`config.mk`:
```
export PLATFORM = ihp-sg13g2
export DESIGN_NAME = savomax_format_tracker
export DESIGN_NICKNAME = d
export VERILOG_FILES = /design/src/rtl/savomax_pkg.sv /design/src/rtl/savomax_period_meter.sv /design/src/rtl/savomax_format_tracker.sv
export SDC_FILE = /design/constraint.sdc
export NUM_CORES = 1
export LEC_CHECK = 0
export BUFFER_PORTS_ARGS = -buffer_cell sg13g2_buf_2
export CORE_UTILIZATION = 63
export CTS_CLUSTER_DIAMETER = 80
export DETAILED_ROUTE_END_ITERATION = 8
export GPL_TIMING_DRIVEN = 0
export PLACE_DENSITY = 0.9
export SETUP_SLACK_MARGIN = 0.05
export SLEW_MARGIN = 20
export SYNTH_ARGS = -nofsm -noshare
export SYNTH_HDL_FRONTEND = slang
export SYNTH_SLANG_ARGS = --single-unit
export TNS_END_PERCENT = 20
```
`constraint.sdc`:
```
create_clock -name clk_in -period 2.7 [get_ports clk_in]
set_clock_uncertainty 0.05 [all_clocks]
set_input_delay 0.54 -clock clk_in [delete_from_list [all_inputs] [get_ports clk_in]]
set_output_delay 0.54 -clock clk_in [all_outputs]
set_load 0.01 [all_outputs]
```
`src/rtl/savomax_pkg.sv`:
```
// Shared format codes, tracker state type and timing helper for the
// savomax PAL/NTSC format tracker.
package savomax_pkg;

    localparam logic [2:0] FORMAT_UNKNOWN = 3'b000;
    localparam logic [2:0] FORMAT_NTSC    = 3'b010;
    localparam logic [2:0] FORMAT_PAL     = 3'b100;

    typedef enum logic [1:0] {
        IDLE,
        ACQUIRE,
        LOCKED
    } state_t;

    // Whole milliseconds to clock cycles, rounding the per-ms rate down.
    function automatic int unsigned ms_to_cycles(input int unsigned clk_freq,
                                                 input int unsigned ms);
        return (clk_freq / 1000) * ms;
    endfunction

endpackage

```
`src/rtl/savomax_period_meter.sv`:
```
// VSYNC front end: synchroniser, falling-edge detector, saturating frame
// period counter and a one-shot "no VSYNC for too long" pulse.
module savomax_period_meter #(
    parameter int          CNT_W   = 24,
    parameter int unsigned MAX_CYC = 6250
) (
    input  logic             clk,
    input  logic             rst_n,
    input  logic             vsync,
    output logic             vsync_edge,
    output logic [CNT_W-1:0] sample,
    output logic             timeout
);

    localparam logic [CNT_W-1:0] SAT = CNT_W'(MAX_CYC + 1);

    logic             sync_a;
    logic             sync_b;
    logic             prev;
    logic [CNT_W-1:0] cnt;
    logic             expired;

    // An edge in the saturation cycle wins, so that sample is simply invalid.
    assign vsync_edge = prev & ~sync_b;
    assign sample     = cnt;
    assign timeout    = (cnt == SAT) & ~vsync_edge & ~expired;

    always_ff @(posedge clk or negedge rst_n) begin
        if (!rst_n) begin
            sync_a  <= 1'b0;
            sync_b  <= 1'b0;
            prev    <= 1'b0;
            cnt     <= '0;
            expired <= 1'b0;
        end else begin
            sync_a <= vsync;
            sync_b <= sync_a;
            prev   <= sync_b;

            if (vsync_edge) begin
                cnt <= CNT_W'(1);
            end else if (cnt != SAT) begin
                cnt <= cnt + 1'b1;
            end

            // Holds the counter's saturation from re-firing until the next edge.
            if (vsync_edge) begin
                expired <= 1'b0;
            end else if (timeout) begin
                expired <= 1'b1;
            end
        end
    end

endmodule

```
`src/rtl/savomax_format_tracker.sv`:
```
// Continuous PAL/NTSC tracker: classifies every VSYNC period, locks after a
// run of agreeing frames and drops lock on repeated bad frames or timeout.
module savomax_format_tracker
    import savomax_pkg::*;
#(
    parameter int unsigned CLK_FREQ           = 250_000,
    parameter int unsigned NTSC_PAL_THRESHOLD = 18,
    parameter int unsigned MIN_PERIOD_MS      = 14,
    parameter int unsigned MAX_PERIOD_MS      = 25,
    parameter int unsigned LOCK_COUNT         = 4,
    parameter int unsigned LOSS_COUNT         = 2,
    parameter int          CNT_W              = 24
) (
    input  logic             clk_in,
    input  logic             rst_n_in,
    input  logic             vsync_in,
    output logic [2:0]       format_out,
    output logic             format_valid_out,
    output logic [CNT_W-1:0] period_out,
    output logic             format_change_out,
    output logic             timeout_out
);

    localparam int unsigned THR_CYC = ms_to_cycles(CLK_FREQ, NTSC_PAL_THRESHOLD);
    localparam int unsigned MIN_CYC = ms_to_cycles(CLK_FREQ, MIN_PERIOD_MS);
    localparam int unsigned MAX_CYC = ms_to_cycles(CLK_FREQ, MAX_PERIOD_MS);

    localparam int MATCH_W = $clog2(LOCK_COUNT + 1);
    localparam int MISS_W  = $clog2(LOSS_COUNT + 1);

    localparam logic [CNT_W-1:0]   THR_C  = CNT_W'(THR_CYC);
    localparam logic [CNT_W-1:0]   MIN_C  = CNT_W'(MIN_CYC);
    localparam logic [CNT_W-1:0]   MAX_C  = CNT_W'(MAX_CYC);
    localparam logic [MATCH_W-1:0] LOCK_M = MATCH_W'(LOCK_COUNT);
    localparam logic [MISS_W-1:0]  LOSS_M = MISS_W'(LOSS_COUNT);

    if ((64'd1 << CNT_W) <= (64'(MAX_CYC) + 64'd1)) begin : g_cnt_w_check
        $error("savomax_format_tracker: CNT_W too narrow to hold MAX_CYC+1");
    end
    if (LOCK_COUNT < 1 || LOSS_COUNT < 1) begin : g_count_check
        $error("savomax_format_tracker: LOCK_COUNT and LOSS_COUNT must be >= 1");
    end

    logic             vsync_edge;
    logic [CNT_W-1:0] sample;
    logic             meter_timeout;

    savomax_period_meter #(
        .CNT_W   (CNT_W),
        .MAX_CYC (MAX_CYC)
    ) u_meter (
        .clk        (clk_in),
        .rst_n      (rst_n_in),
        .vsync      (vsync_in),
        .vsync_edge (vsync_edge),
        .sample     (sample),
        .timeout    (meter_timeout)
    );

    state_t             state_q, state_d;
    logic [2:0]         cand_q, cand_d;
    logic [MATCH_W-1:0] match_q, match_d;
    logic [MISS_W-1:0]  miss_q, miss_d;
    logic [2:0]         format_q, format_d;
    logic               valid_q, valid_d;
    logic [CNT_W-1:0]   period_q, period_d;
    logic               change_q, change_d;

    logic               sample_ok;
    logic [2:0]         sample_cls;
    logic [MATCH_W-1:0] match_next;
    logic [MISS_W-1:0]  miss_next;

    // A sample exactly on the threshold counts as NTSC.
    always_comb begin
        sample_ok  = (sample >= MIN_C) && (sample <= MAX_C);
        sample_cls = (sample > THR_C) ? FORMAT_PAL : FORMAT_NTSC;
        match_next = (sample_cls == cand_q) ? match_q + 1'b1 : MATCH_W'(1);
        miss_next  = miss_q + 1'b1;
    end

    always_comb begin
        state_d  = state_q;
        cand_d   = cand_q;
        match_d  = match_q;
        miss_d   = miss_q;
        format_d = format_q;
        valid_d  = valid_q;
        period_d = period_q;
        change_d = 1'b0;

        if (vsync_edge) begin
            case (state_q)
                IDLE: begin
                    state_d = ACQUIRE;
                    cand_d  = FORMAT_UNKNOWN;
                    match_d = '0;
                end
                ACQUIRE: begin
                    if (!sample_ok) begin
                        cand_d  = FORMAT_UNKNOWN;
                        match_d = '0;
                    end else if (match_next == LOCK_M) begin
                        state_d  = LOCKED;
                        cand_d   = sample_cls;
                        match_d  = '0;
                        miss_d   = '0;
                        format_d = sample_cls;
                        valid_d  = 1'b1;
                        period_d = sample;
                        change_d = 1'b1;
                    end else begin
                        cand_d  = sample_cls;
                        match_d = match_next;
                    end
                end
                LOCKED: begin
                    if (sample_ok && sample_cls == format_q) begin
                        miss_d   = '0;
                        period_d = sample;
                    end else if (miss_next == LOSS_M) begin
                        // The losing sample seeds the next acquisition run.
                        state_d  = ACQUIRE;
                        cand_d   = sample_ok ? sample_cls : FORMAT_UNKNOWN;
                        match_d  = sample_ok ? MATCH_W'(1) : '0;
                        miss_d   = '0;
                        format_d = FORMAT_UNKNOWN;
                        valid_d  = 1'b0;
                        period_d = '0;
                        change_d = 1'b1;
                    end else begin
                        miss_d = miss_next;
                    end
                end
                default: begin
                    state_d = IDLE;
                end
            endcase
        end else if (meter_timeout && state_q != IDLE) begin
            state_d  = IDLE;
            cand_d   = FORMAT_UNKNOWN;
            match_d  = '0;
            miss_d   = '0;
            format_d = FORMAT_UNKNOWN;
            valid_d  = 1'b0;
            period_d = '0;
            change_d = (format_q != FORMAT_UNKNOWN);
        end
    end

    always_ff @(posedge clk_in or negedge rst_n_in) begin
        if (!rst_n_in) begin
            state_q  <= IDLE;
            cand_q   <= FORMAT_UNKNOWN;
            match_q  <= '0;
            miss_q   <= '0;
            format_q <= FORMAT_UNKNOWN;
            valid_q  <= 1'b0;
            period_q <= '0;
            change_q <= 1'b0;
        end else begin
            state_q  <= state_d;
            cand_q   <= cand_d;
            match_q  <= match_d;
            miss_q   <= miss_d;
            format_q <= format_d;
            valid_q  <= valid_d;
            period_q <= period_d;
            change_q <= change_d;
        end
    end

    // The timeout is only meaningful once a measurement is under way.
    assign timeout_out       = meter_timeout && (state_q != IDLE);
    assign format_out        = format_q;
    assign format_valid_out  = valid_q;
    assign period_out        = period_q;
    assign format_change_out = change_q;

endmodule

```
`ihp-sg13g2_excerpts/config.mk`:
```
# From ihp-sg13g2/config.mk (excerpt)
# The design's config.mk overrides what is set with ?=.
export DONT_USE_CELLS += \
sg13g2_lgcp_1 \
sg13g2_sighold \
sg13g2_slgcp_1 \
sg13g2_dfrbp_2
export IO_PLACER_V ?= Metal2
export IO_PLACER_H ?= Metal3
export MIN_ROUTING_LAYER    ?= Metal2
export MAX_ROUTING_LAYER    ?= Metal5
```
`ihp-sg13g2_excerpts/tech.lef`:
```
# From ihp-sg13g2/lef/sg13g2_tech.lef (excerpt)
LAYER Metal1
  TYPE ROUTING ;
  DIRECTION HORIZONTAL ;
  PITCH 0.42 ;
  WIDTH 0.16 ;
END Metal1
LAYER Metal2
  TYPE ROUTING ;
  DIRECTION VERTICAL ;
  PITCH 0.48 ;
  WIDTH 0.20 ;
END Metal2
LAYER Metal3
  TYPE ROUTING ;
  DIRECTION HORIZONTAL ;
  PITCH 0.42 ;
  WIDTH 0.20 ;
END Metal3
LAYER Metal4
  TYPE ROUTING ;
  DIRECTION VERTICAL ;
  PITCH 0.48 ;
  WIDTH 0.20 ;
END Metal4
LAYER Metal5
  TYPE ROUTING ;
  DIRECTION HORIZONTAL ;
  PITCH 0.42 ;
  WIDTH 0.20 ;
END Metal5
# From ihp-sg13g2/lef/sg13g2_stdcell.lef (excerpt)
SITE CoreSite
  CLASS CORE ;
  SIZE 0.48 BY 3.78 ;
END CoreSite
```
`ihp-sg13g2_excerpts/setRC.tcl`:
```
# From ihp-sg13g2/setRC.tcl (excerpt)
# Resistance in kohm and capacitance in pF, per um of wire. Final timing uses extracted values instead.
set_layer_rc -layer Metal2 -resistance 2.53519E-03 -capacitance 1.69121E-04
set_layer_rc -layer Metal3 -resistance 1.54329E-03 -capacitance 1.82832E-04
set_layer_rc -layer Metal4 -resistance 6.31424E-04 -capacitance 1.66454E-04
set_layer_rc -layer Metal5 -resistance 6.84051E-04 -capacitance 8.57431E-05
set_wire_rc -signal -resistance 2.07259E-03 -capacitance 1.73072E-04
set_wire_rc -clock -resistance 2.48603E-03 -capacitance 1.44812E-04
```
`ihp-sg13g2_excerpts/cells.lib`:
```
/* Parts of the Liberty data used for synthesis and timing (excerpt, values as in the source). It
   holds, for a selection of cell families, the type with the most total area after synthesis (run
   1). It also covers part of the worst setup path after synthesis (run 1). Some of that path's arcs
   have their delay table, with only the index points near the path's slews and loads. Of an arc's
   conditions, only those that set its delay on the path are kept. The other tables are samples, cut
   to their first index points. Other cells, attributes and tables are omitted. */
/* ihp-sg13g2/lib/sg13g2_stdcell_typ_1p20V_25C.lib */
library (sg13g2_stdcell_typ_1p20V_25C) {
  delay_model : table_lookup;
  capacitive_load_unit (1,pf);
  leakage_power_unit : "1pW";
  time_unit : "1ns";
  voltage_unit : "1V";
  nom_temperature : 25;
  nom_voltage : 1.2;
  operating_conditions (sg13g2_stdcell_typ_1p20V_25C) {
    process : 1;
    temperature : 25;
    voltage : 1.2;
  }
  lu_table_template (TIMING_DELAY_7x7ds1) {
    variable_1 : input_net_transition;
    variable_2 : total_output_net_capacitance;
  }
  power_lut_template (passive_POWER_7x1ds1) {
    variable_1 : input_transition_time;
  }
  cell (sg13g2_and2_1) {
    area : 9.072;
    cell_leakage_power : 137.61;
    pin (X) {
      direction : "output";
      function : "(A*B)";
      max_capacitance : 0.3;
      timing () {
        related_pin : "B";
        timing_sense : positive_unate;
        timing_type : combinational;
        cell_rise (TIMING_DELAY_7x7ds1) {
          index_1 ("0.0186, 0.0966");
          index_2 ("0.001, 0.0234");
          values ( \
            "0.0708644, 0.139707", \
            "0.101782, 0.171414" \
          );
        }
      }
    }
    pin (A) {
      direction : "input";
      capacitance : 0.00254256;
      rise_capacitance : 0.00254437;
      fall_capacitance : 0.00254074;
    }
    pin (B) {
      direction : "input";
      capacitance : 0.00253612;
      rise_capacitance : 0.0025895;
      fall_capacitance : 0.00248274;
    }
  }
  cell (sg13g2_dfrbpq_1) {
    area : 48.9888;
    cell_leakage_power : 510.516;
    pin (Q) {
      direction : "output";
      function : "IQ";
      max_capacitance : 0.3;
      timing () {
        related_pin : "CLK";
        timing_sense : non_unate;
        timing_type : rising_edge;
        cell_rise (TIMING_DELAY_7x7ds1) {
          index_1 ("0.0186, 0.0966");
          index_2 ("0.001, 0.0234, 0.039");
          values ( \
            "0.156312, 0.221556, 0.264872", \
            "0.193883, 0.259702, 0.303134" \
          );
        }
      }
    }
    pin (CLK) {
      direction : "input";
      capacitance : 0.00276968;
      rise_capacitance : 0.00296935;
      fall_capacitance : 0.00253673;
      internal_power () {
        rise_power (passive_POWER_7x1ds1) {
          index_1 ("0.0186, 0.0966, 0.174");
          values ( \
            "0.0110468, 0.0106605, 0.0106869" \
          );
        }
      }
    }
    pin (D) {
      direction : "input";
      capacitance : 0.00141962;
      rise_capacitance : 0.00140953;
      fall_capacitance : 0.00142972;
    }
    pin (RESET_B) {
      direction : "input";
      capacitance : 0.00508666;
      rise_capacitance : 0.00509659;
      fall_capacitance : 0.00507838;
    }
    ff (IQ,IQN) {
      clear : "RESET_B'";
      clocked_on : "CLK";
      next_state : "D";
    }
  }
  cell (sg13g2_mux2_1) {
    area : 18.144;
    cell_leakage_power : 246.339;
    pin (X) {
      direction : "output";
      function : "(!S*A0)+(S*A1)";
      max_capacitance : 0.3;
      timing () {
        related_pin : "S";
        timing_sense : negative_unate;
        timing_type : combinational;
        when : "(A0 * !A1)";
        cell_rise (TIMING_DELAY_7x7ds1) {
          index_1 ("0.0966, 0.174");
          index_2 ("0.001, 0.0234");
          values ( \
            "0.148863, 0.218209", \
            "0.169573, 0.238893" \
          );
        }
      }
    }
    pin (A0) {
      direction : "input";
      capacitance : 0.00278055;
      rise_capacitance : 0.00282301;
      fall_capacitance : 0.00273808;
    }
    pin (A1) {
      direction : "input";
      capacitance : 0.00288461;
      rise_capacitance : 0.0029269;
      fall_capacitance : 0.00284232;
    }
    pin (S) {
      direction : "input";
      capacitance : 0.00505031;
      rise_capacitance : 0.00509659;
      fall_capacitance : 0.00500403;
    }
  }
  cell (sg13g2_nor4_2) {
    area : 21.7728;
    pin (Y) {
      direction : "output";
      function : "!(A+B+C+D)";
      max_capacitance : 0.6;
      timing () {
        related_pin : "C";
        timing_sense : negative_unate;
        timing_type : combinational;
        cell_rise (TIMING_DELAY_7x7ds1) {
          index_1 ("0.174, 0.3294");
          index_2 ("0.001, 0.0468, 0.078");
          values ( \
            "0.13108, 0.416917, 0.602156", \
            "0.153907, 0.466131, 0.653109" \
          );
        }
      }
    }
    pin (A) {
      direction : "input";
      capacitance : 0.00575888;
      rise_capacitance : 0.00569235;
      fall_capacitance : 0.0058254;
    }
    pin (B) {
      direction : "input";
      capacitance : 0.00571716;
      rise_capacitance : 0.00569981;
      fall_capacitance : 0.0057345;
    }
    pin (C) {
      direction : "input";
      capacitance : 0.00567206;
      rise_capacitance : 0.00570015;
      fall_capacitance : 0.00564397;
    }
    pin (D) {
      direction : "input";
      capacitance : 0.00553397;
      rise_capacitance : 0.00571868;
      fall_capacitance : 0.00534926;
    }
  }
}
```
-- Yosys cells after proc, flatten, opt, wreduce, memory -nomap -nowiden
Index checks and enable logic that the tools add are counted.
Widths: inputs -> output; s select.
- flip-flop bits (word level): 67
- bits of input ports: 3
- output and inout port bits: 30
- add/sub/neg operators: 3
- $lt $le $gt $ge: 3
- equal/unequal tests: 15
- multiplexer cells: 59
- bitwise logic cells: 6
- reductions and logical operators: 14
- operators with widths (operator ; count):
    $mux 24 ; 8
    $mux 3 ; 17
    $pmux 24 s2 ; 1
    $add 24x1->24 const B ; 1
    $eq 24x13->1 const B ; 1
    $ge 24x12->1 const B ; 1
    $gt 24x13->1 const B ; 1
    $le 24x13->1 const B ; 1
    $ne 24x13->1 const B ; 1
    $mux 2 ; 11
    $pmux 3 s3 ; 2
    $mux 1 ; 15
    $ne 3x3->1 const B ; 5
    $reduce_and 5->1 ; 2
    $ne 4x4->1 const B ; 2
    $reduce_and 4->1 ; 2
    $reduce_bool 2->1 ; 4
    $eq 3x3->1 ; 2
    $pmux 2 s3 ; 1
    $pmux 3 s2 ; 1
    $reduce_and 6->1 ; 1
    $eq 2x2->1 const B ; 2
    $pmux 1 s2 ; 2
    $pmux 2 s2 ; 1
    9 further kinds ; 15

-- Logic depth before layout (Yosys ltp)
Gate-level depths: netlist (run 1).
- word-level depth: 9
- gate-level depth with buffers: 11
- mapped depth without buffers: 8

-- Cells and area by module
From an unflattened synthesis (run 1), not the netlist that was laid out.
- cell total of the unflattened synthesis: 371
- area total of the unflattened synthesis: 6263.2 sq um
- modules (own cells, without submodules) (module ; times used ; cells each ; area an instance (sq um) ; sequential area each (sq um)):
    savomax_format_tracker ; 1 ; 219 ; 3614.2 ; 1812.6
    savomax_period_meter ; 1 ; 152 ; 2649.0 ; 1371.7

-- Worst setup path before layout (run 1)
Ideal clock, no wire load.
- path kind: register to register
- from: register u_meter.cnt[0], in the netlist u_meter.sample[0]
- to: register u_meter.cnt[23], in the netlist u_meter.sample[23]
- data arrival time: 1.569 ns
- data required time: 2.533 ns
- path slack: 0.964 ns
- stages on the path, launching flop included: 9
- buffers on the path: 0
- cell sequence: dfrbpq_1 and2_2 nand4_1 nor4_2 and4_1 and4_2 nand4_1 mux2_1 and2_1
- cells in the longest elaborated chain, start to end: 3
- elaborated cells between the ends (all ways): 5
- classes of those cells: 1 x add/sub; 1 x eq/ne; 2 x mux; 1 x reduce/logical
- RTL lines (element ; line ; RTL):
    from (decl) ; savomax_period_meter.sv:20 ; logic [CNT_W-1:0] cnt;
    from (signal assigned) ; savomax_period_meter.sv:43 ; cnt <= cnt + 1'b1;
    $add 24x1->24 ; savomax_period_meter.sv:43 ;
    $mux 24 ; savomax_period_meter.sv:42 ; end else if (cnt != SAT) begin
    $mux 24 ; savomax_period_meter.sv:40 ; if (vsync_edge) begin
Parallel ways exist; a longest one is shown, timed or not. The select of a mux whose other input is x is not followed.
A chain may end at the register's enable or synchronous reset.

-- Worst setup path after layout (run 1)
- from: register u_meter.cnt[20], in the netlist u_meter.sample[20]
- to: register period_q[3], in the netlist period_out[3]
- cells in the longest elaborated chain, start to end: 7
- elaborated cells between the ends (all ways): 22
- classes of those cells: 3 x order compare; 7 x eq/ne; 5 x mux; 2 x bitwise; 5 x reduce/logical
- RTL lines (element ; line ; RTL):
    $gt 24x13->1 ; savomax_format_tracker.sv:77 ; sample_cls = (sample > THR_C) ? FORMAT_PAL : FORMAT_NTSC;
    $mux 3 ; savomax_format_tracker.sv:77 ;
    $eq 3x3->1, on equally long branches ; savomax_format_tracker.sv:78, savomax_format_tracker.sv:118 ;
    $mux 3 or $logic_and 1x1->1 (tied branches) ; savomax_format_tracker.sv:78, savomax_format_tracker.sv:118 ;
    $eq 3x3->1 or $mux 24 (tied branches) ; savomax_format_tracker.sv:103, savomax_format_tracker.sv:118 ;
    $ne 3x3->1 (no source line) or $pmux 24 s2 (tied branches) ; -- ;
    $reduce_and 5->1 (no source line) or $mux 24 (tied branches) ; -- ;
    to (signal assigned) ; savomax_format_tracker.sv:168 ; period_q <= period_d;
    to (decl) ; savomax_format_tracker.sv:66 ; logic [CNT_W-1:0] period_q, period_d;
Parallel ways exist; a longest one is shown, timed or not.

-- Use of the excerpt's cells after synthesis (run 1)
- instances and area (cell ; count ; total area (sq um)):
    dfrbpq_1 ; 65 ; 3184.3
    and2_1 ; 29 ; 263.1
    mux2_1 ; 14 ; 254.0
    nor4_2 ; 1 ; 21.8
    types not in the excerpt (28) ; 199 ; 1928.7
    total ; 308 ; 5651.8

-- Worst setup path after synthesis (run 1), arc by arc
Ideal clock, no wire load.
- path kind: register to register
- launch clock arrival: 0.0000 ns
- arcs (cell ; pins ; edges ; slew at the input (ns) ; load (pF) ; cell delay (ns) ; arrival at the output (ns)):
    dfrbpq_1 ; CLK to Q ; rise to rise ; 0.0000 ; 0.0161 ; 0.1912 ; 0.1912
    and2_2 ; A to X ; rise to rise ; 0.0751 ; 0.0174 ; 0.1365 ; 0.3277
    nand4_1 ; D to Y ; rise to fall ; 0.0545 ; 0.0164 ; 0.2182 ; 0.5460
    nor4_2 ; C to Y ; fall to rise ; 0.2138 ; 0.0139 ; 0.2191 ; 0.7650
    and4_1 ; D to X ; rise to rise ; 0.1932 ; 0.0102 ; 0.2270 ; 0.9920
    and4_2 ; D to X ; rise to rise ; 0.0678 ; 0.0144 ; 0.2151 ; 1.2072
    nand4_1 ; D to Y ; rise to fall ; 0.0644 ; 0.0050 ; 0.1303 ; 1.3375
    mux2_1 ; S to X ; fall to rise ; 0.1003 ; 0.0026 ; 0.1548 ; 1.4922
    and2_1 ; B to X ; rise to rise ; 0.0315 ; 0.0014 ; 0.0772 ; 1.5694
- data arrival time: 1.5694 ns
- data required time: 2.5332 ns
- path slack: 0.9638 ns

==> results of run 1 <==
[state kept, by name, summed over array words and instances, names as in the netlist, 2 cells and up]
register	count
cand_q	2
format_out	2
match_q	3
miss_q	2
period_out	24
state_q	2
u_meter.sample	24
[final cells by class]
class	count	share of cell area, %
multi-input combinational	225	35.5
inverter	6	0.500
clock buffer	17	6.00
timing repair buffer	49	6.30
buffer	11	1.64
clock inverter	15	1.25
tie	1	0.111
sequential	65	48.7
[cell usage in the layout (no fill, tap or decap), types with 10 or more instances in the layout]
cell type	count
buf_1	22
xor2_1	11
o21ai_1	13
nand2b_1	10
nor3_1	10
buf_2	37
mux2_1	14
inv_1	21
buf_8	17
dfrbpq_1	65
nand2_1	23
a21o_1	13
and2_1	29
nor2_1	35
a21oi_1	13
[per-layer routing]
| metal | global-route usage (%) | vias up | part of all wire [%] |
|---|---|---|---|
| Metal1 | - | 1251 | - |
| Metal2 | 22.4 | 1065 | 54 |
| Metal3 | 11.7 | 84 | 41 |
| Metal4 | 0 | 4 | 4.9 |
| Metal5 | 0 | - | 0.46 |
[power by group through the flow]
| stage | Combinational, mW | Sequential (mW) | Clock (mW) |
|---|---|---|---|
| 2_1_floorplan | 0.0637 | 1.35 | 0 |
| 3_3_place_gp | 0.0858 | 1.35 | 0 |
| 3_5_place_dp | 0.0986 | 1.35 | 0 |
| 4_1_cts | 0.100 | 1.34 | 0.765 |
| 5_1_grt | 0.113 | 1.34 | 0.808 |
| 6_report | 0.101 | 1.34 | 0.746 |
[per-stage QoR]
stage	utilization [%]	cells	setup slack [ns]	hold WS, ns
final	76.6	389	0.375	0.153
after global routing	76.6	389	0.172	0.163
after CTS	76.6	389	0.382	0.159
after detailed placement	71.0	357	0.406	0.143
after global placement	69.5	339	0.786	0.135
after floorplan	-	308	0.964	0.134
[kinds of logic after synthesis]
group                     count (synthesis)
other                                     1
and+or+nand+nor                         149
xor gates and xnor gates                 20
buffers and inverters                    17
DFF                                      65
muxes                                    14
AOI/OAI and AO/OA                        42
[how the worst min path moves through the flow]
stage,end,slack [ns]
global route,u_meter.sync_b,0.16
global placement,u_meter.sync_b,0.14
detailed placement,u_meter.sync_b,0.14
floorplan,u_meter.sync_b,0.13
CTS,u_meter.sync_b,0.16
finish,u_meter.sync_b,0.15
[worst register-to-register path, stage delays in order, from the launching register on]
cell and delay [ns]:
dfrbpq_1 0.21, nor4_1 0.26, nand3_1 0.19, a21oi_1 0.22, a21oi_1 0.15, o21ai_1 0.22
nand2_1 0.15, o21ai_1 0.11, buf_2 0.15, buf_8 0.10, buf_1 0.19, mux2_1 0.22
==> impl_metrics.ini, run 1 <==
[synth]
synth_cell_type_count = 32
post_synth_mux_area_share_pct = 4.49
synth-seq-cells = 65
ys_top_cells_by_area = dfrbpq_1 (56%), and2_1 (4.7%), nor2_1 (4.5%)
syn_nets = 311
syn_area_per_cell_um2 = 18.4
yosysMostFrequentCell = dfrbpq_1
ys_warn_count = 1
synth-main-ff-cell = dfrbpq_1
synth_comb_area_leader = simple AND/OR/NAND/NOR gates
ys_top_cells_by_count = dfrbpq_1 (65), nor2_1 (35), and2_1 (29)
synth-compound-area-share_pct = 7.80
syn_area_um2 = 5650
synth_xor_area_share_pct = 5.14
yosys.area.top_type = dfrbpq_1
seq_area_frac_synth_pct = 56.3
synth_top_area_share_pct = 56.3
synthCells = 308
synth-simple-area-share_pct = 23.6

[floorplan]
die_x_um = 130
num_io_pins = 33
rows = 24
die_y_um = 130
core-area_um2 = 8530
dieArea_um2 = 16800
start_util_pct = 66.2
n_tap_cell = 0

[worst_setup_path]
cp.required_ns = 2.86
critPathSlowestCell = nor4_1
arrival_ns = 2.48
cp-endpoint = period_out[3]
rr_worst_depth = 11
start_kind = register
critPathBufInv = 3
path_class = register to register
cp_slowest_stage_delay_ns = 0.26
r2r_start = u_meter.sample[20]
path_cells = nor4_1 -> nand3_1 -> a21oi_1 -> a21oi_1 -> o21ai_1 -> nand2_1 -> o21ai_1 -> buf_2 -> buf_8 -> buf_1 -> mux2_1
rr_endpoint = period_out[3]
end_kind = register
setup.worst_path.start = u_meter.sample[20]
cp.depth = 11
critPathMaxFanout = 8
critical-path-top-delay-family = compound AO/OA/AOI/OAI gates
r2r_slack_ns = 0.38

[power]
p_clk_share_pct = 34.1
vdd_drop_max_v = 0.00292
p_int_mw = 1.83
p_seq_share_pct = 61.2
power_density_nw_per_um2 = 334
p_leak_nw = 170
combPwrFrac_pct = 4.6
switching_power_mw = 0.356
power.total_mw = 2.19
sw_frac_of_total_pct = 16.3

[final_layout]
multi_input_area_um2 = 2320
nFillCells = 341
seqCellArea_um2 = 3180
area_growth_syn_to_layout_pct = 15.7
design_area_um2 = 6540
drive_above_1_share_pct = 15.2
antenna_cells = 0
nNetsFinal = 379

[sta]
setup_viol = 0
maxSlewViolCount = 0
tightest_slew_ns = 0.384
min_period_ns = 2.32
drv_fanout = 1
rsz0062_at_grt = false
final-hold-violation-count = 0
tns_ns = 0
post-route-period-util_pct = 86.1
clock.fmax_mhz = 430
slew_headroom_pct = 84.7

[grt]
grt_antenna_before_repair = 0
grt-ovfl-total = 0
grt_max_degree = 17
grt_pass1_wl_um = 15500
grtUsageTotal_pct = 8.18
grt_pass1_vias = 2359

[place]
hpwl_um = 6830
port_buffers = 31
routabilityCongestion = 0.486
placed_area_um2 = 6060

[drt]
antenna_left = 0
via_count = 2404
drcViolationCount = 0
dr.pass1.iters = 4
wire_per_inst_um = 24.8
detail_route.iter0.violations = 283
routed_wl_um = 9640
wl_metal3_um = 3960
viasPerCell = 6.18
wl_metal2_um = 5170
wl_metal4_um = 468

[clock_tree]
clk_latency_ns = 0.33
postCtsSetupBuffers = 0
clock-root-buffer = buf_4
cts_tree = built
htreeDepth = 4
numCtsBuffers = 17
cts-resized-gates = 0
clk_pin_slew_ns = 0.03
cts-hold-fix-buffers = 0
clk_path_buf_depth = 2
cts.sinks = 65

[flow_run]
cap_violations = 0

[hold_path]
hold_depth = 0
hp-start = u_meter.sync_a
worst_hold_path_type = register to register

[outcome]
violations = fanout limit
status = finished with violations
(Power assumes the default switching activity.)
==> inputs of run 2 (changes only) <==
ABC_AREA = 1   (was default)
CORE_UTILIZATION = 64   (was 63)
SYNTH_HIERARCHICAL = 1   (was default)
==> run 2 against run 1 <==
Net effect:
- the run still ends with fanout limit unresolved
- worst setup slack worse by 0.10 ns
- sequential share of layout area is 5.9 points lower
- critical path depth is 6 higher
- clock-buffer cell count stayed put
- global-route usage is 1.4 points higher
- cell area is 14% higher
- clock power is 1% higher
- synthesized cell count is 50% higher
- routed wire length is 22% higher
- hold slack worse by 0.010 ns
- total power is 4.4% higher
- highest routed layer is now Metal4
==> impl_metrics.ini, run 2 <==
[worst_setup_path]
r2r_slack_ns = 0.28
arrival_ns = 2.59
crit_top_cell = buf_1
path_cells = nand2b_1 -> inv_2 -> buf_1 -> buf_2 -> buf_2 -> buf_1 -> inv_1 -> nor3_1 -> inv_1 -> nor2_2 -> nand3_1 -> buf_4 -> nand2_2 -> nand2_2 -> buf_8 -> buf_1 -> and2_1
path_class = register to register
cp.required_ns = 2.87
critPathSlowestCell = dfrbpq_1
critPathMaxFanout = 8
end_kind = register
start_kind = register
setup.worst_path.start = u_meter/sync_b
r2r_start = u_meter/sync_b
cp_slowest_stage_delay_ns = 0.18

[synth]
ys_top_cells_by_area = dfrbpq_1 (49%), nand2_1 (10%), nor2_1 (5.9%)
seq_area_frac_synth_pct = 48.9
synthCells = 462
yosysMostFrequentCell = nand2_1
ys_warn_count = 4
yosys.area.top_type = dfrbpq_1
synth_cell_type_count = 28
synth_top_area_share_pct = 48.9
synth-seq-cells = 65
syn_area_per_cell_um2 = 14.1
synth-main-ff-cell = dfrbpq_1
ys_top_cells_by_count = nand2_1 (92), dfrbpq_1 (65), nor2_1 (53)
syn_nets = 465
syn_area_um2 = 6510

[grt]
grt_antenna_before_repair = 0
grt_pass1_wl_um = 20000
grt_use_metal3_pct = 14.0
grt_max_degree = 17
grt.metal2_usage_pct = 25.1
grt.metal4_usage_pct = 0.460
grtUsageTotal_pct = 9.55
grt_pass1_vias = 3284
grt-ovfl-total = 0
busiest_layer = Metal2

[power]
p_leak_nw = 198
vdd_drop_max_v = 0.00411
power_density_nw_per_um2 = 307

[sta]
tns_ns = 0
setup_viol = 0
clock.fmax_mhz = 412
post-route-period-util_pct = 89.8
maxSlewViolCount = 0
min_period_ns = 2.42
final-hold-violation-count = 0
slew_headroom_pct = 89.8
drv_fanout = 1
setup_slack_ns = 0.275
rsz0062_at_grt = false
tightest_slew_ns = 0.255

[place]
hpwl_um = 8800
port_buffers = 31
dpl_worst_slack_ns = 0.200
dp_cells = 515
routabilityCongestion = 0.466

[final_layout]
final_cells = 547
antenna_cells = 0
mostFrequentLayoutCells = nand2_1 (92), inv_1 (65), dfrbpq_1 (65), nor2_1 (53), nand3_1 (39)
final_common_cell = nand2_1
nNetsFinal = 537
drive_above_1_share_pct = 21.2
area_growth_syn_to_layout_pct = 14.1

[floorplan]
n_tap_cell = 0
num_io_pins = 33
rows = 26
core-area_um2 = 9860
die_y_um = 136
start_util_pct = 66.1
die_x_um = 136
dieArea_um2 = 18500

[outcome]
violations = fanout limit
status = finished with violations

[clock_tree]
clk_latency_ns = 0.33
cts.sinks = 65
clk_path_buf_depth = 2
numCtsBuffers = 17
cts_tree = built
clk_pin_slew_ns = 0.04
clock-root-buffer = buf_4
htreeDepth = 4

[hold_path]
hp-start = u_meter/sync_a
worst_hold_path_type = register to register

[flow_run]
cap_violations = 0

[drt]
routed_wl_um = 11700
dr.pass1.iters = 4
wire_per_inst_um = 21.4
detail_route.iter0.violations = 304
drcViolationCount = 0
via_count = 3254
antenna_left = 0
viasPerCell = 5.95
==> run 2: where the power goes <==
part | internal, mW | switching, mW | total [mW]
Sequential | 1.35 | 0.0278 | 1.38
Combinational | 0.0481 | 0.0955 | 0.144
Clock | 0.463 | 0.293 | 0.756
==> run 2: kinds of logic (layout without fill, tap and decap cells) <==
logic type	Yosys count	in the layout	synth area share, %
simple gates	304	304	40.6
compound gates	27	27	3.76
flops	65	65	48.9
buf+inv	65	150	6.60
other cells	1	1	0.111
==> run 2: final timing paths <==
| path | endpoint | depth (start not counted) |
|---|---|---|
| max | period_out[15] | 17 |
| min in group asynchronous | u_meter/sample[2] | 2 |
| max reg2reg | period_out[15] | 17 |
| min reg2reg | u_meter/sync_b | 0 |
| min | u_meter/sync_b | 0 |
| max in group asynchronous | u_meter/sample[7] | 4 |
==> run 2: area by class of cell <==
type | count | area, µm²
fillers | 433 | 2430
multi-input cells | 331 | 2890
clock buffers | 17 | 392
inverters | 53 | 298
flip-flops and latches | 65 | 3180
clock inverters | 15 | 81.6
repair buffers | 53 | 443
plain buffers | 12 | 134
tie cells | 1 | 7.26
==> run 2: stage by stage <==
stage | utilization, % | total power, mW | hold WS [ns] | instance area [µm²]
after floorplan | - | 1.47 | 0.134 | 6510
after global placement | 68.9 | 1.52 | 0.136 | 6790
after detailed placement | 70.5 | 1.53 | 0.137 | 6950
after CTS | 75.3 | 2.29 | 0.144 | 7430
after global routing | 75.4 | 2.36 | 0.155 | 7430
final | 75.4 | 2.28 | 0.142 | 7430
==> run 2: repair_timing <==
| item | CTS | global route |
|---|---|---|
| hold endpoints to repair | 0 | 0 |
| setup buffers | 0 | 0 |
| endpoints found under the setup margin | 0 | 17 |
| hold buffers | 0 | 0 |
| resized for setup | 0 | 2 |
==> run 2: per-layer routing <==
layer   routed length [µm]  vias to the layer above
Metal5                   0                        -
Metal4                 823                        0
Metal3                4900                      132
Metal2                5990                     1442
Metal1                   -                     1680
==> run 2: critical path, delay by kind of cell (launching register included) <==
family                 cells  cell delay [ns]
AND/OR/NAND/NOR            7             0.81
buffers and inverters     10             1.28
flip-flops                 1             0.18
==> inputs of run 3 (changes only) <==
SLEW_MARGIN = 40   (was 20)
clock period = 3.02 ns   (was 2.7 ns; I/O delays follow)
==> run 3 against run 2 <==
Net effect:
- cell area is essentially flat
- critical endpoint unchanged
- global-route usage is the same
- total power shrank 11%
- hold slack gained 0.0018 ns
- largest cell class unchanged
- flip-flop and latch count is the same
- critical path depth is the same
- sequential power shrank 11%
- first-iteration DRC count grew 13%
- the run still ends with fanout limit unresolved
==> impl_metrics.ini, run 3 (synthesized netlist as in run 2, its figures left out) <==
[drt]
wire_per_inst_um = 21.6
dr.pass1.iters = 4
wl_metal2_um = 6090
wl_metal3_um = 4920
viasPerCell = 5.98
via_count = 3272
detail_route.iter0.violations = 345
drcViolationCount = 0
routed_wl_um = 11800
wl_metal4_um = 780
antenna_left = 0

[sta]
final-hold-violation-count = 0
tightest_slew_ns = 0.260
setup_viol = 0
holdWs_ns = 0.144
setup_slack_ns = 0.468
slew_headroom_pct = 89.6
post-route-period-util_pct = 84.5
maxSlewViolCount = 0
tns_ns = 0
rsz0062_at_grt = false
clock.fmax_mhz = 392
min_period_ns = 2.55
drv_fanout = 1

[grt]
grt_pass1_wl_um = 20000
grt_pass1_vias = 3284
grtUsageTotal_pct = 9.55
grt-ovfl-total = 0
grt_antenna_before_repair = 0
grt_max_degree = 17

[worst_setup_path]
critPathSlowestCell = dfrbpq_1
start_kind = register
path_class = register to register
critPathMaxFanout = 8
end_kind = register
r2r_start = u_meter/sync_b
cp.required_ns = 3.19
path_cells = nand2b_1 -> inv_1 -> buf_1 -> buf_1 -> buf_2 -> buf_1 -> inv_1 -> nor3_1 -> inv_1 -> nor2_2 -> nand3_1 -> buf_4 -> nand2_2 -> nand2_2 -> buf_8 -> buf_1 -> and2_1
critical-path-top-delay-family = buffers and inverters
r2r_slack_ns = 0.47
rr_endpoint = period_out[15]
cp_slowest_stage_delay_ns = 0.18
crit_top_cell = buf_1
arrival_ns = 2.72
rr_worst_depth = 17
critPathBufInv = 10

[clock_tree]
cts-resized-gates = 0
clock-root-buffer = buf_4
cts.sinks = 65
cts_tree = built
postCtsSetupBuffers = 0
clk_pin_slew_ns = 0.04
cts-hold-fix-buffers = 0
numCtsBuffers = 17
clk_latency_ns = 0.33
htreeDepth = 4
clk_path_buf_depth = 2

[floorplan]
start_util_pct = 66.1
die_y_um = 136
core-area_um2 = 9860
n_tap_cell = 0
rows = 26
dieArea_um2 = 18500
die_x_um = 136
num_io_pins = 33

[place]
dpl_worst_slack_ns = 0.520
routabilityCongestion = 0.466
hpwl_um = 8800
port_buffers = 31

[final_layout]
multi_input_area_um2 = 2890
nFillCells = 433
utilization_pct = 75.3
drive_above_1_share_pct = 20.8
antenna_cells = 0
nNetsFinal = 537
seqCellArea_um2 = 3180
final_common_cell = nand2_1
area_growth_syn_to_layout_pct = 14.0
mostFrequentLayoutCells = nand2_1 (92), inv_1 (66), dfrbpq_1 (65), nor2_1 (53), nand3_1 (39)

[hold_path]
hp-start = u_meter/sync_a
hold_end = u_meter/sync_b
worst_hold_path_type = register to register
hold_depth = 0

[outcome]
violations = fanout limit
status = finished with violations

[power]
power_density_nw_per_um2 = 275
p_leak_nw = 198
vdd_drop_max_v = 0.00368

[flow_run]
cap_violations = 0
[run 3: changes by cell type in the layout (fill, tap and decap cells not counted)]
cell	previous run	this run
buf_1	26	27
inv_2	2	1
buf_2	36	35
inv_1	65	66
[run 3: worst register-to-register path: stages, from the launching register on]
cell and delay (ns):
dfrbpq_1 0.18, nand2b_1 0.12, inv_1 0.17, buf_1 0.14
buf_1 0.17, buf_2 0.14, buf_1 0.15, inv_1 0.14
nor3_1 0.16, inv_1 0.11, nor2_2 0.08, nand3_1 0.10
buf_4 0.11, nand2_2 0.08, nand2_2 0.14, buf_8 0.11
buf_1 0.18, and2_1 0.12
[run 3: final cells by class]
class	count	share of cell area (%)
plain buffers	12	1.81
clock buffers	17	5.28
clock inverters	15	1.10
inverters	53	3.98
multi-input cells	331	38.9
flip-flops and latches	65	42.9
tie cells	1	0.0977
repair buffers	53	5.94
[run 3: per-layer routing]
metal   track usage (%)  share of wire, %
Metal5                0                 0
Metal4            0.460               6.6
Metal3             14.0                42
Metal2             25.1                52
[run 3: how the worst max path moves through the flow]
stage | from | endpoint | slack [ns] | depth (start not counted)
final | u_meter/sync_b | period_out[15] | 0.47 | 17
after CTS | u_meter/sync_b | period_out[15] | 0.49 | 17
after global routing | u_meter/sync_b | period_out[6] | 0.24 | 18
after detailed placement | u_meter/sync_b | period_out[15] | 0.52 | 17
after floorplan | u_meter/sync_b | period_out[10] | 1.32 | 15
after global placement | u_meter/sync_b | period_out[15] | 0.99 | 14
[run 3: per-stage QoR]
stage          total power [mW]  std cells  area [µm²]
2_1_floorplan              1.32        462        6510
3_3_place_gp               1.36        493        6790
3_5_place_dp               1.37        515        6950
4_1_cts                    2.05        547        7430
5_1_grt                    2.11        547        7430
6_report                   2.04        547        7430
[run 3: where the power goes]
group / switching, mW / total (mW) / internal [mW]
logic: 0.0853 / 0.128 / 0.0428
registers: 0.0251 / 1.23 / 1.21
clock network: 0.263 / 0.677 / 0.414
